### src/rtl/sync_multi.sv
// Multi-channel Gray-pointer synchroniser: STAGES-deep sync chain per channel, registered binary view and update pulse.
// Define SYNC_GRAY_CHECK_EN to build the per-channel illegal-hop checker driving err_trg.
module sync_multi #(
    parameter int ADDR_WIDTH = 8,
    parameter int STAGES     = 2,
    parameter int CHANNELS   = 1
) (
    input  logic                           clk_trg,
    input  logic                           rst_trg,
    input  logic [CHANNELS*ADDR_WIDTH-1:0] addr_src,
    input  logic [CHANNELS-1:0]            err_clr,
    output logic [CHANNELS*ADDR_WIDTH-1:0] addr_trg,
    output logic [CHANNELS*ADDR_WIDTH-1:0] addr_bin_trg,
    output logic [CHANNELS-1:0]            upd_trg,
    output logic [CHANNELS-1:0]            err_trg
);

    generate
        if (STAGES < 2 || STAGES > 4) begin : g_bad_stages
            $error("sync_multi: STAGES must be in 2..4");
        end
        if (ADDR_WIDTH < 2 || ADDR_WIDTH > 32) begin : g_bad_width
            $error("sync_multi: ADDR_WIDTH must be in 2..32");
        end
        if (CHANNELS < 1 || CHANNELS > 8) begin : g_bad_channels
            $error("sync_multi: CHANNELS must be in 1..8");
        end
    endgenerate

    for (genvar c = 0; c < CHANNELS; c++) begin : g_ch
        logic [ADDR_WIDTH-1:0] stage_q [STAGES];
        logic [ADDR_WIDTH-1:0] prev_q;
        logic [ADDR_WIDTH-1:0] bin_q;
        logic                  upd_q;
        logic [ADDR_WIDTH-1:0] gray;
        logic [ADDR_WIDTH-1:0] bin_d;
        logic [ADDR_WIDTH-1:0] diff;

        always_ff @(posedge clk_trg or posedge rst_trg) begin
            if (rst_trg) begin
                for (int i = 0; i < STAGES; i++) begin
                    stage_q[i] <= '0;
                end
            end else begin
                stage_q[0] <= addr_src[c*ADDR_WIDTH +: ADDR_WIDTH];
                for (int i = 1; i < STAGES; i++) begin
                    stage_q[i] <= stage_q[i-1];
                end
            end
        end

        assign gray = stage_q[STAGES-1];
        assign diff = gray ^ prev_q;

        // Each binary bit is the XOR of all Gray bits at or above it.
        always_comb begin
            bin_d = '0;
            for (int i = 0; i < ADDR_WIDTH; i++) begin
                bin_d[i] = ^(gray >> i);
            end
        end

        always_ff @(posedge clk_trg or posedge rst_trg) begin
            if (rst_trg) begin
                prev_q <= '0;
                bin_q  <= '0;
                upd_q  <= 1'b0;
            end else begin
                prev_q <= gray;
                bin_q  <= bin_d;
                upd_q  <= (diff != '0);
            end
        end

`ifdef SYNC_GRAY_CHECK_EN
        logic illegal;
        logic err_q;

        // More than one set bit in diff: clearing the lowest set bit leaves something behind.
        assign illegal = ((diff & (diff - 1'b1)) != '0);

        always_ff @(posedge clk_trg or posedge rst_trg) begin
            if (rst_trg) begin
                err_q <= 1'b0;
            end else if (illegal) begin
                err_q <= 1'b1;
            end else if (err_clr[c]) begin
                err_q <= 1'b0;
            end
        end

        assign err_trg[c] = err_q;
`else
        assign err_trg[c] = 1'b0;
`endif

        assign addr_trg[c*ADDR_WIDTH +: ADDR_WIDTH]     = gray;
        assign addr_bin_trg[c*ADDR_WIDTH +: ADDR_WIDTH] = bin_q;
        assign upd_trg[c]                               = upd_q;
    end

`ifndef SYNC_GRAY_CHECK_EN
    logic unused_err_clr;
    assign unused_err_clr = ^err_clr;
`endif

endmodule

### config.mk
export PLATFORM = asap7
export DESIGN_NAME = sync_multi
export DESIGN_NICKNAME = d
export VERILOG_FILES = /design/src/rtl/sync_multi.sv
export SDC_FILE = /design/constraint.sdc
export NUM_CORES = 1
export LEC_CHECK = 0
export ABC_AREA = 1
export BUFFER_PORTS_ARGS = -buffer_cell BUFx2_ASAP7_75t_R
export CORE_MARGIN = 0.5
export CORE_UTILIZATION = 30
export CORNER = TC
export CTS_BUF_LIST = BUFx2_ASAP7_75t_R
export CTS_CLUSTER_DIAMETER = 5
export DETAILED_ROUTE_END_ITERATION = 10
export GPL_ROUTABILITY_DRIVEN = 0
export PLACE_DENSITY = 0.48
export SLEW_MARGIN = 30
export SYNTH_ARGS = -nofsm -noshare
export SYNTH_HDL_FRONTEND = slang
export SYNTH_SLANG_ARGS = --single-unit
export TNS_END_PERCENT = 10
### constraint.sdc
# times in ps, capacitances in fF
create_clock -name clk_trg -period 290 [get_ports clk_trg]
set_clock_uncertainty 20 [all_clocks]
set_input_delay 43.5 -clock clk_trg [delete_from_list [all_inputs] [get_ports clk_trg]]
set_output_delay 43.5 -clock clk_trg [all_outputs]
set_load 2 [all_outputs]
**Word level (Yosys, flattened, before mapping)**

Cells that the tools add are included.

- Memories kept: 0
- Word-level logic and storage cells: 15
- Bits in writable memories: 0
- Latch bits: 0
- Output and inout port bits: 18
- ROM bits: 0
- Bits in registers: 33

- $mul: 0
- Bitwise gates (word level): 1
- Multiplexer cells: 0
- Shift operators: 0
- Divide/modulo/power cells: 0
- Equal/unequal tests: 0
- Reduce and logical (&&, ||, !) cells: 9
- $lt $le $gt $ge: 0
- $add $sub $neg: 0

Operators by type and width:

| cell | number |
|---|---|
| $reduce_xor A8 Y1 | 8 |
| $reduce_bool A8 Y1 | 1 |
| $xor A8 B8 Y8 | 1 |

**Depth between registers and ports, before layout**

Gate-level depths: netlist of the first run.

- Depth in word-level cells: 2
- Mapped depth: 4
- Gate-level depth less buffers: 4

**Worst setup path before layout of the first run**

OpenSTA, ideal clock, no wires.

- Path type: reg-to-reg
- Start point: reg g_ch[0].stage_q (netlist bit addr_trg[4])
- End point: reg g_ch[0].bin_q[0] (netlist: addr_bin_trg[0])
- Buffers on the path: 0
- Path slack: 80.0 ps
- Cell stages (with the launch flop): 4
- Data required time: 246.5 ps
- Arrival time: 166.4 ps
- Cells stage by stage: DFFASRHQNx1 XOR2x2 XOR2x2 XOR2x1

- Word-level cells in the longest chain between the ends: 1

RTL lines:

| element | line | text |
|---|---|---|
| from (decl) | 31 | `logic [ADDR_WIDTH-1:0] stage_q [STAGES];` |
| from (signal, indexed assignment) | 47 | `stage_q[i] <= stage_q[i-1];` |
| $reduce_xor A8 Y1 | 59 | `bin_d[i] = ^(gray >> i);` |
| via g_ch[0].bin_d[0] | 36 | `logic [ADDR_WIDTH-1:0] bin_d;` |
| to (signal assigned) | 70 | `bin_q <= bin_d;` |
| to (decl) | 33 | `logic [ADDR_WIDTH-1:0] bin_q;` |

The timed path passes the listed nets, and every way through them passes these cells.

**Final worst setup path of the first run**

- Start point: reg g_ch[0].stage_q (netlist bit addr_trg[3])
- End point: out addr_trg[3]

RTL lines:

| element | line | text |
|---|---|---|
| to (decl) | 12 | `output logic [CHANNELS*ADDR_WIDTH-1:0] addr_trg,` |

No word-level cell between the ends.

==> results of run 1 <==
## cells in the mapped netlist
library cell	n	area (um^2)
INVx1	26	1.14
XOR2x2	12	1.92
TIELOx1	1	0.0437
TIEHIx1	1	0.0437
NOR3x1	1	0.160
DFFASRHQNx1	32	12.1
XOR2x1	4	0.700
NOR2x1	1	0.0875
BUFx2	10	0.729
XNOR2x2	6	0.962
NAND2x1	4	0.350
## cell type report
| class | instances | area, um^2 |
|---|---|---|
| flip-flops and latches | 32 | 12.1 |
| multi-input cells | 28 | 4.18 |
| clock inverters | 1 | 0.0583 |
| inverters | 26 | 1.14 |
| clock buffers | 6 | 0.437 |
| well taps | 56 | 1.63 |
| fillers | 317 | 33.9 |
| repair buffers | 47 | 3.44 |
| tie cells | 33 | 1.44 |
## kinds of logic (layout without fill, tap and decap cells)
family | after synthesis | in the layout | synth area share [%]
xor gates and xnor gates | 22 | 22 | 19.6
buffers and inverters | 36 | 80 | 10.2
DFF | 32 | 32 | 66.4
other | 2 | 33 | 0.479
and+or+nand+nor | 6 | 6 | 3.27
## stage by stage
step	instance area [um^2]	util [%]	cells	setup slack, ps
3_5_place_dp	22.5	38.6	202	72.7
2_1_floorplan	19.6	-	129	80.0
3_3_place_gp	22.5	38.6	202	74.6
6_report	24.5	41.9	229	49.5
4_1_cts	24.2	41.4	225	44.8
5_1_grt	24.5	41.9	229	39.1
## registers in the layout (all words and copies together) (netlist names)
register	flops
upd_trg	1
g_ch.prev_q	7
g_ch.stage_q	8
addr_trg	8
addr_bin_trg	8
## power by group through the flow
| stage | Sequential, W | Combinational [W] | Clock [W] |
|---|---|---|---|
| 2_1_floorplan | 0.000129 | 0.0000411 | 0 |
| 3_3_place_gp | 0.000129 | 0.0000531 | 0 |
| 3_5_place_dp | 0.000130 | 0.0000536 | 0 |
| 4_1_cts | 0.000126 | 0.0000572 | 0.0000644 |
| 5_1_grt | 0.000127 | 0.0000606 | 0.0000674 |
| 6_report | 0.000126 | 0.0000574 | 0.0000619 |
## path summary, 6_finish.rpt
check                                         start  slack (ps)  depth (start not counted)             endpoint
worst max-delay path                    addr_trg[3]          49                          2          addr_trg[3]
worst min-delay path                        rst_trg           2                          3  g_ch[0].stage_q[14]
worst max register to register          addr_trg[7]          71                          3      addr_bin_trg[3]
worst min register to register  g_ch[0].stage_q[12]          26                          1          addr_trg[4]
max in group asynchronous                   rst_trg         214                          3          addr_trg[0]
min in group clk_trg                    addr_src[6]           4                          3  g_ch[0].stage_q[14]
## worst max-delay path, stage by stage (launching register included)
cell and delay, ps:
DFFASRHQNx1 80, INVx1 23, BUFx2 25
## per-layer routing
layer / track usage (%) / routed length, um / vias up
M4: 2.53 / 19 / 20
M3: 9.72 / 124 / 44
M6: 0 / 0 / 0
M2: 5.36 / 57 / 490
M1: - / - / 365
M5: 2.47 / 13 / 0
M7: 0 / 0 / -
==> results by stage, run 1 <==
Status:
- The flow ran to the end, and the final reports show no timing, DRC or antenna violations.

STA:
- The share of the cycle needed by the critical path after routing is 82.9%.
- The final setup violation count is 0.
- The final-report max-slew violation count is 0.
- Setup repair after global routing left no endpoint under its margin.
- The total negative slack for setup checks is 0 ps.
- The number of hold-slack violations in the final timing report is 0.
- The actual transition at the worst max-transition pin is around 100 ps.
- The relative slew slack is 69.0%.
- The tightest hold path in the finished design has a slack of 1.51 ps.
- The final critical-path required period is 241 ps.
- Derived from the worst setup path, the maximum achievable clock frequency is around 4200 MHz.

Route:
- After the first detailed-routing iteration, the DRC count stood at 22.
- The vias after detailed routing is 919.
- Wires add up to between 200 and 250 um.
- After detailed routing, the average wire length per cell comes to 0.934 um.
- The detail route stage leaves a number of antenna-violating nets equal to 0.
- For this run, design rule violations remaining after detail routing come to 0.
- The first detailed-routing pass took 2 iterations.
- The routed via count divided by cell count is 4.01.

Pwr:
- The post-route total power is 0.000246 W.
- The relative contribution of sequential cells to total power is 51.4%.
- The relative contribution of the clock network to total power is 25.2%.
- In this run the power spent charging and discharging nets is 0.0000729 W.
- For this design the static power due to leakage is 13.2 nW.
- The part of the power in combinational logic is a little under a quarter.
- The internal power of the cells is about 0.00017 W.
- The switching part of the total is 29.7%.
- For this design the ratio of total power to cell area is 10000 nW/um^2.
- Across the VDD grid, the largest voltage drop is roughly 1.8 mV.

Floorplan:
- The floorplan die height is 8.80 um.
- The number of rows in the core area is 28.
- The die footprint is about 77 um^2.
- From left edge to right edge, the die measures 8.80 um.
- The area inside the core boundary is a little under 60 um^2.
- The effective utilization at floorplan is 31.3%.
- For this design the top-level I/O count stands at 29.

Layout:
- The commonest non-fill, non-tap cell in the layout is BUFx2.
- Leaving out fill and tap cells, the most frequent cells in the layout are BUFx2, DFFASRHQNx1, TIEHIx1.
- The share of post-route cells with drive strength above 1 is between 40% and 50%.
- Compared with the post-synthesis result, the final layout area differs by 33.9%.
- 0 antenna diodes ended up in the layout.
- The post-layout net count is 184.

Clocking:
- The CTS buffer count is 5.
- The worst-case clock buffer depth is 2.
- The clock sink total is 32.
- The clock transition at the register clock pins on the worst setup and hold paths after CTS is about 29 ps.
- The depth of the CTS H-tree is 2.
- For the worst-skew pair, the clock arrives at the later sink with an insertion delay of 49 ps.
- The post-cts sizing count is 0.
- For this design, the CTS-stage hold fixing added 16 buffers.
- The number of buffers inserted by post-CTS setup repair is 0.
- The cell at the root of the clock tree is BUFx2.
- TritonCTS built the clock tree.

Global route:
- Global routing consumed, over all layers together, 4.15% of the routing resources.
- Entering global routing, the biggest net connects 33 pins.
- The number of global-route vias before repair was about 1000.
- The residual overflow from global routing is 0.
- The first global-routing pass estimated approximately 380 um of wire.

Logic synthesis:
- The cell area that synthesis handed to floorplanning was between 15 and 20 um^2.
- The number of warnings printed during yosys synthesis is 1.
- The post-synthesis average cell area is about 0.19 um^2.
- The number of register bits inferred by synthesis is 32.
- The number of instances in the synthesized netlist is 98.
- The proportion of synthesized chip area in sequential cells is around 66%.
- The post-synthesis cell type count is 11.

Critical path:
- The setup path with the least slack is of type reg -> out.
- The startpoint class of the critical path is a register.
- STA puts the critical path data required time at around 230 ps.
- In this run the worst path has a maximum fanout of 4.
- Data arrives at the worst endpoint at roughly 180 ps.
- The worst setup path is captured at an output port.

Flow run:
- Max-cap violations in this run came to 0.

Worst hold path:
- The classification of the worst-slack hold path is in -> async.

Placement:
- Detailed placement finished with a half-perimeter wire length of 165 um.
- Port buffering added 26 buffers.
Note: power is estimated with default switching activity, not from simulation.
==> run 2, diff against run 1 <==
PLACE_DENSITY = 0.5   (was 0.48)
clock period = 190 ps   (was 290 ps; I/O delays follow)
==> results by stage, run 2 (same netlist as run 1, synthesis figures left out) <==
Floorplan:
- The die outline width is 8.80 um (unchanged).
- The effective utilization at floorplan was 31.3% (unchanged).
- The floorplan die height came to 8.80 um (unchanged).
- The number of rows in the core area was 28 (unchanged).
- The die footprint came to 77.5 um^2 (unchanged).
- The area inside the core boundary is 58.4 um^2 (unchanged).
- The count of pins on the block boundary is 29 (unchanged).

Flow run:
- The reported max-cap violation count is 0 (unchanged).

Critical path:
- The category of the most critical setup path is reg -> out.
- The critical path arrival is 173 ps (-4 ps).
- The worst endpoint required time is 142 ps (-85 ps).
- The critical path goes through INVx1, BUFx3, BUFx6f.
- The worst setup path is captured at an output port.
- The worst register-to-register path begins at addr_trg[4].
- The startpoint class of the critical path is a register.
- The dominant delay contributor by cell family on the critical path is flip-flops.
- The launch point of the worst path is addr_trg[5].
- The delay contributed by the slowest stage of the critical path is 66 ps (-14 ps).
- The count of buffer and inverter cells on the critical path came to 3 (+1).
- The library cell contributing the largest single delay on the critical path is DFFASRHQNx1.
- The maximum fanout count along the critical path is 2 (-2).

Placement:
- The worst slack at placement came to -16.5 ps (-89.2 ps).
- The post-place instance area is 23.5 um^2 (+4.3%).
- The detailed placement HPWL came to 167 um (+0.97%).
- The number of cells after detailed placement was 213 (+5.4%).
- The number of port buffers came to 26 (unchanged).

Clocking:
- The tree is rooted in a BUFx2.
- The CTS buffer count is 5 (unchanged).
- The worst-case clock buffer depth was 2 (unchanged).
- The source-to-sink clock delay at the later pin of the worst-skew pair came to 51 ps (+2 ps).
- The depth of the CTS H-tree is 2 (unchanged).
- The clock transition at the register clock pins on the worst setup and hold paths after CTS is 32 ps (+4 ps).
- The clock sink total is 32 (unchanged).
- The clock tree from TritonCTS is done.

Pwr:
- The power density over cell area is 14500 nW/um^2 (+44%).
- The highest ir drop seen on vdd is 2.94 mV (+68%).
- The part of the power in combinational logic is 28.2% (+4.8 points).
- The switching power summed over all nets is 0.000126 W (+72%).
- The relative contribution of sequential cells to total power came to 46.6% (-4.8 points).
- The relative contribution of the clock network to total power is 25.3% (about the same).
- The static leakage is 18.0 nW (+36%).
- The internal power of the cells is 0.000283 W (+64%).
- The switching part of the total came to 30.7% (+1.0 points).

STA:
- The post-route worst setup slack is -31.2 ps (-80.6 ps).
- The final setup violation count was 18 (+18).
- Setup repair after global routing could not meet its margin everywhere.
- The actual transition at the worst max-transition pin is 52.9 ps (-46.1 ps).
- The relative slew slack is 83.5% (+14 points).
- The post-route worst hold slack is 4.60 ps (+3.09 ps).
- After layout, the worst path uses 116% of the clock period.
- The final-report max-slew violation count is 0 (unchanged).
- Static timing analysis puts the maximum clock frequency at between 4000 and 5000 MHz.
- The final critical-path required period is between 200 and 250 ps.
- The number of hold-slack violations in the final timing report was 0 (unchanged).

Global route:
- The residual overflow from global routing came to 0 (unchanged).
- The pin count of the biggest net entering global routing is 18 (-45%).
- The first-pass GRT wire length is 421 um (+11%).
- The number of global-route vias before repair is 1147 (+16%).
- The overall fraction of global-route tracks in use is 4.49% (+0.34 points).

Layout:
- In the layout the commonest cells are BUFx2, BUFx3, DFFASRHQNx1, TIEHIx1, INVx1.
- Leaving out fill and tap cells, the most frequent cell in the layout is BUFx2.
- The final core utilization is 48.4% (+6.5 points).
- The share of post-route cells with drive strength above 1 is 55.2% (+14 points).
- The diode insertion count for antenna repair came to 0 (unchanged).
- The design area came to 28.3 um^2 (+16%).
- Compared with the post-synthesis result, the final layout area differs by 54.7%.
- The post-layout net count is 222 (+21%).
- The non-filler instance count after layout came to 268 (+17%).

Route:
- The mean routed wirelength per cell is 0.881 um (-5.8%).
- The vias after detailed routing is 1056 (+15%).
- The count of TritonRoute iterations in the first routing pass was 3 (+1).
- The routed via count divided by cell count is 3.94 (-1.8%).
- The count of unresolved DRC violations after routing came to 0 (unchanged).
- The final wirelength is 236 um (+10%).
- The number of nets with antenna violations after detailed routing is 0 (unchanged).
- The number of design-rule violations left by the first detailed-router iteration is 32 (+45%).

Worst hold path:
- The tightest min-delay check is of the in -> reg type.
- The critical hold path startpoint is addr_src[7].

Status:
- The run finished, with violations left.
- The final reports fail on setup timing.
-- run 2: cell count changes in the layout (fill, tap and decap cells not counted), sizes merged --
cell | previous run | this run
BUF | 53 | 90
INV | 27 | 29
-- run 2: repair_timing --
action                                  CTS  global route
setup buffers                            13             1
pin swaps                                 1             3
endpoints found under the setup margin   23            24
hold buffers                             26             7
endpoints found under the hold margin    40             7
resized for setup                        24             4
-- run 2: path summary, 6_finish.rpt --
check / depth (start not counted) / slack, ps / to
hold reg to reg: 1 / 22 / addr_trg[7]
setup / recovery: 3 / -31 / addr_trg[5]
hold / removal: 4 / 5 / g_ch[0].stage_q[15]
setup reg to reg: 4 / -30 / addr_bin_trg[2]
max in group asynchronous: 5 / 112 / addr_bin_trg[2]
min in group asynchronous: 5 / 9 / g_ch[0].prev_q[4]
-- run 2: routing by layer --
layer	vias to the layer above	track usage (%)	wire [um]
M7	-	0	0
M6	0	0	0
M5	0	3.14	16
M4	20	2.36	19
M3	49	10.3	136
M2	541	6.05	64
M1	446	-	-
-- run 2: worst min-delay path, cell delays in order --
cell and delay, ps:
BUFx2 15, BUFx2 17, BUFx2 17, BUFx2 17
-- run 2: final cells by class --
| class | count | area [um^2] |
|---|---|---|
| fillers | 300 | 30.1 |
| tie cells | 33 | 1.44 |
| repair buffers | 85 | 7.06 |
| inverters | 26 | 1.24 |
| flip-flops and latches | 32 | 12.1 |
| clock buffers | 5 | 0.365 |
| well taps | 56 | 1.63 |
| multi-input cells | 28 | 4.18 |
| clock inverters | 3 | 0.219 |
-- run 2: power groups by stage --
stage	registers (W)	logic, W	clock network, W
floorplan	0.000197	0.0000626	0
global placement	0.000197	0.0000879	0
detailed placement	0.000197	0.0000885	0
CTS	0.000190	0.000112	0.000106
global route	0.000191	0.000120	0.000112
finish	0.000190	0.000115	0.000103
-- run 2: per-stage QoR --
stage               TNS [ps]  total power [W]
finish                  -375         0.000409
global route            -540         0.000423
CTS                     -394         0.000408
detailed placement     -77.6         0.000286
global placement       -73.4         0.000285
floorplan              -67.2         0.000260
==> run 3, diff against run 2 <==
PLACE_DENSITY = 0.48   (was 0.5)
clock period = 250 ps   (was 190 ps; I/O delays follow)
==> results by stage, run 3 (same netlist as run 1, synthesis figures left out) <==
STA:
- The actual transition at the worst max-transition pin is 92.9 ps (+39.9 ps).
- The worst path in the final design needs a cycle of around 240 ps, including I/O delays and setup.
- For this run, the top clock speed supported by timing is 4210 MHz.
- Setup repair after global routing left no endpoint under its margin.
- The final setup violation count came to 0 (-18).
- The total negative slack for setup checks was 0 ps (+375 ps).
- The relative slew slack is 71.0% (-12 points).
- Dividing the final minimum period by the clock period gives 95.1%.
- The number of hold-slack violations in the final timing report came to 0 (unchanged).
- The final-report max-slew violation count is 0 (unchanged).

Critical path:
- The worst setup path is launched from a register.
- The dominant delay contributor by cell family on the critical path is flip-flops.
- The worst endpoint required time is 193 ps (+51 ps).
- The count of buffer and inverter cells on the critical path was 2 (-1).
- The nature of the critical path endpoint is an output port.
- The worst setup slack for register-to-register paths was 31 ps (+61 ps).
- The maximum fanout count along the critical path is 3 (+1).
- The number of cells traversed by the worst register-to-register path came to 3 (-1).
- The endpoint identified for the worst register-to-register timing path is addr_bin_trg[2].
- The cell depth of the worst setup path came to 2 (-1).
- Traced cell by cell, the critical path runs through INVx1, BUFx2.
- The launch point of the worst path is addr_trg[5].
- The critical path arrival is 180 ps (+8 ps).
- The startpoint identified for the worst register-to-register timing path is addr_trg[4].
- The delay contributed by the slowest stage of the critical path is 75 ps (+9 ps).
- The library cell contributing the largest single delay on the critical path is DFFASRHQNx1.
- In this run the worst setup path terminates at addr_trg[5].
- By startpoint and endpoint, the worst setup path is classified as reg -> out.

Floorplan:
- The die outline width was 8.80 um (unchanged).
- The count of pins on the block boundary was 29 (unchanged).
- The die footprint is 77.5 um^2 (unchanged).
- The effective utilization at floorplan is 31.3% (unchanged).
- The floorplan die height is 8.80 um (unchanged).
- The number of rows in the core area is 28 (unchanged).
- The area inside the core boundary is 58.4 um^2 (unchanged).

Layout:
- The post-layout net count is 189 (-15%).
- Leaving out fill and tap cells, the most frequent cell in the layout is BUFx2.
- The design area is 24.9 um^2 (-12%).
- The share of post-route cells with drive strength above 1 is 43.6% (-12 points).
- The diode insertion count for antenna repair came to 0 (unchanged).
- The area growth from synthesis to layout is 36.3%.
- Leaving out fill and tap cells, the most frequent cells in the layout are BUFx2, DFFASRHQNx1, TIEHIx1.

Clocking:
- The clock tree from TritonCTS is done.
- The cell at the root of the clock tree is BUFx2.
- The clock transition at the register clock pins on the worst setup and hold paths after CTS is 30 ps (-2 ps).
- The CTS buffer count is 5 (unchanged).
- The source-to-sink clock delay at the later pin of the worst-skew pair is 51 ps (about the same).
- The depth of the CTS H-tree is 2 (unchanged).
- The worst-case clock buffer depth was 2 (unchanged).
- The clock sink total is 32 (unchanged).

Global route:
- The first-pass GRT wire length is 382 um (-9.3%).
- The residual overflow from global routing is 0 (unchanged).
- The number of global-route vias before repair came to 1016 (-11%).
- The overall fraction of global-route tracks in use is 4.15% (-0.34 points).
- The pin count of the biggest net entering global routing is 33 (+15).

Placement:
- The detailed placement HPWL is 156 um (-6.5%).
- The number of port buffers came to 26 (unchanged).
- The post-place instance area is 22.5 um^2 (-4.1%).

Route:
- The count of TritonRoute iterations in the first routing pass is 3 (unchanged).
- The M2 layer wirelength in the final routing is 62 um (-3.1%).
- The vias after detailed routing came to 945 (-11%).
- The number of design-rule violations left by the first detailed-router iteration is 9 (-72%).
- The mean routed wirelength per cell was 0.932 um (+5.8%).
- The final wirelength was 219 um (-7.2%).
- The M4 wire length is 17 um (-11%).
- The count of unresolved DRC violations after routing came to 0 (unchanged).
- The routed via count divided by cell count is 4.02 (+2.1%).
- The number of nets with antenna violations after detailed routing is 0 (unchanged).
- The routed length on M3 was 126 um (-7.4%).

Pwr:
- The power density over cell area is 11700 nW/um^2 (-19%).
- The highest ir drop seen on vdd is 1.93 mV (-34%).
- The static leakage is 13.7 nW (-24%).

Status:
- The flow ran to the end, and the final reports show no timing, DRC or antenna violations.

Worst hold path:
- The path class of the tightest hold or removal check is in -> reg.

Flow run:
- The reported max-cap violation count was 0 (unchanged).
run 3: cell types whose count changed in the layout (fill, tap and decap cells not counted):
cell | before | now
INVx2 | 6 | 1
BUFx6f | 4 | 0
BUFx3 | 39 | 1
BUFx2 | 47 | 57
INVx3 | 2 | 1
INVx4 | 1 | 0
INVx1 | 20 | 26
run 3: worst min-delay path by stage:
stage / endpoint / depth (start not counted) / start
floorplan: g_ch[0].stage_q[10] / 0 / addr_src[2]
global placement: g_ch[0].stage_q[12] / 1 / addr_src[4]
detailed placement: g_ch[0].stage_q[11] / 1 / addr_src[3]
CTS: g_ch[0].stage_q[13] / 4 / addr_src[5]
global route: g_ch[0].stage_q[9] / 4 / addr_src[1]
finish: g_ch[0].stage_q[11] / 4 / addr_src[3]
run 3: what timing repair did:
action,4_1_cts,5_1_grt
hold buffers,25,0
endpoints found under the hold margin,40,0
setup buffers,0,0
resized for setup,0,0
run 3: per-layer routing:
metal,global-route usage (%),vias up,part of all wire (%)
M3,9.18,38,58
M2,6.01,506,28
M6,0,0,0
M5,2.41,0,5.9
M4,2.58,24,7.8
M7,0,-,0
M1,-,377,-
run 3: final cells by class:
type / count / area, um^2
clock buffer: 6 / 0.437
clock inverter: 2 / 0.131
fill: 311 / 33.5
inverter: 26 / 1.14
multi-input combinational: 28 / 4.18
sequential: 32 / 12.1
tap: 56 / 1.63
tie: 33 / 1.44
timing repair buffer: 52 / 3.81
run 3: power by group:
part	leakage [nW]	switching, W	internal, W	total [W]
registers	5.80	0.00000638	0.000140	0.000146
logic	7.33	0.0000320	0.0000358	0.0000678
clock network	0.537	0.0000502	0.0000269	0.0000771
run 3: through the flow:
step	utilization (%)	hold WS (ps)	setup WS (ps)	power, W	std cells
floorplan	-	7.12	40.0	0.000197	129
global placement	38.6	22.9	34.8	0.000212	202
detailed placement	38.6	23.0	32.6	0.000212	202
CTS	42.7	10.4	9.31	0.000294	235
global route	42.7	8.63	2.24	0.000302	235
finish	42.7	13.0	12.3	0.000291	235
run 3: worst register-to-register path, stage delays in order, from the launching register on:
cell	delay, ps
DFFASRHQNx1	79
XOR2x2	38
XOR2x2	41
XOR2x1	24
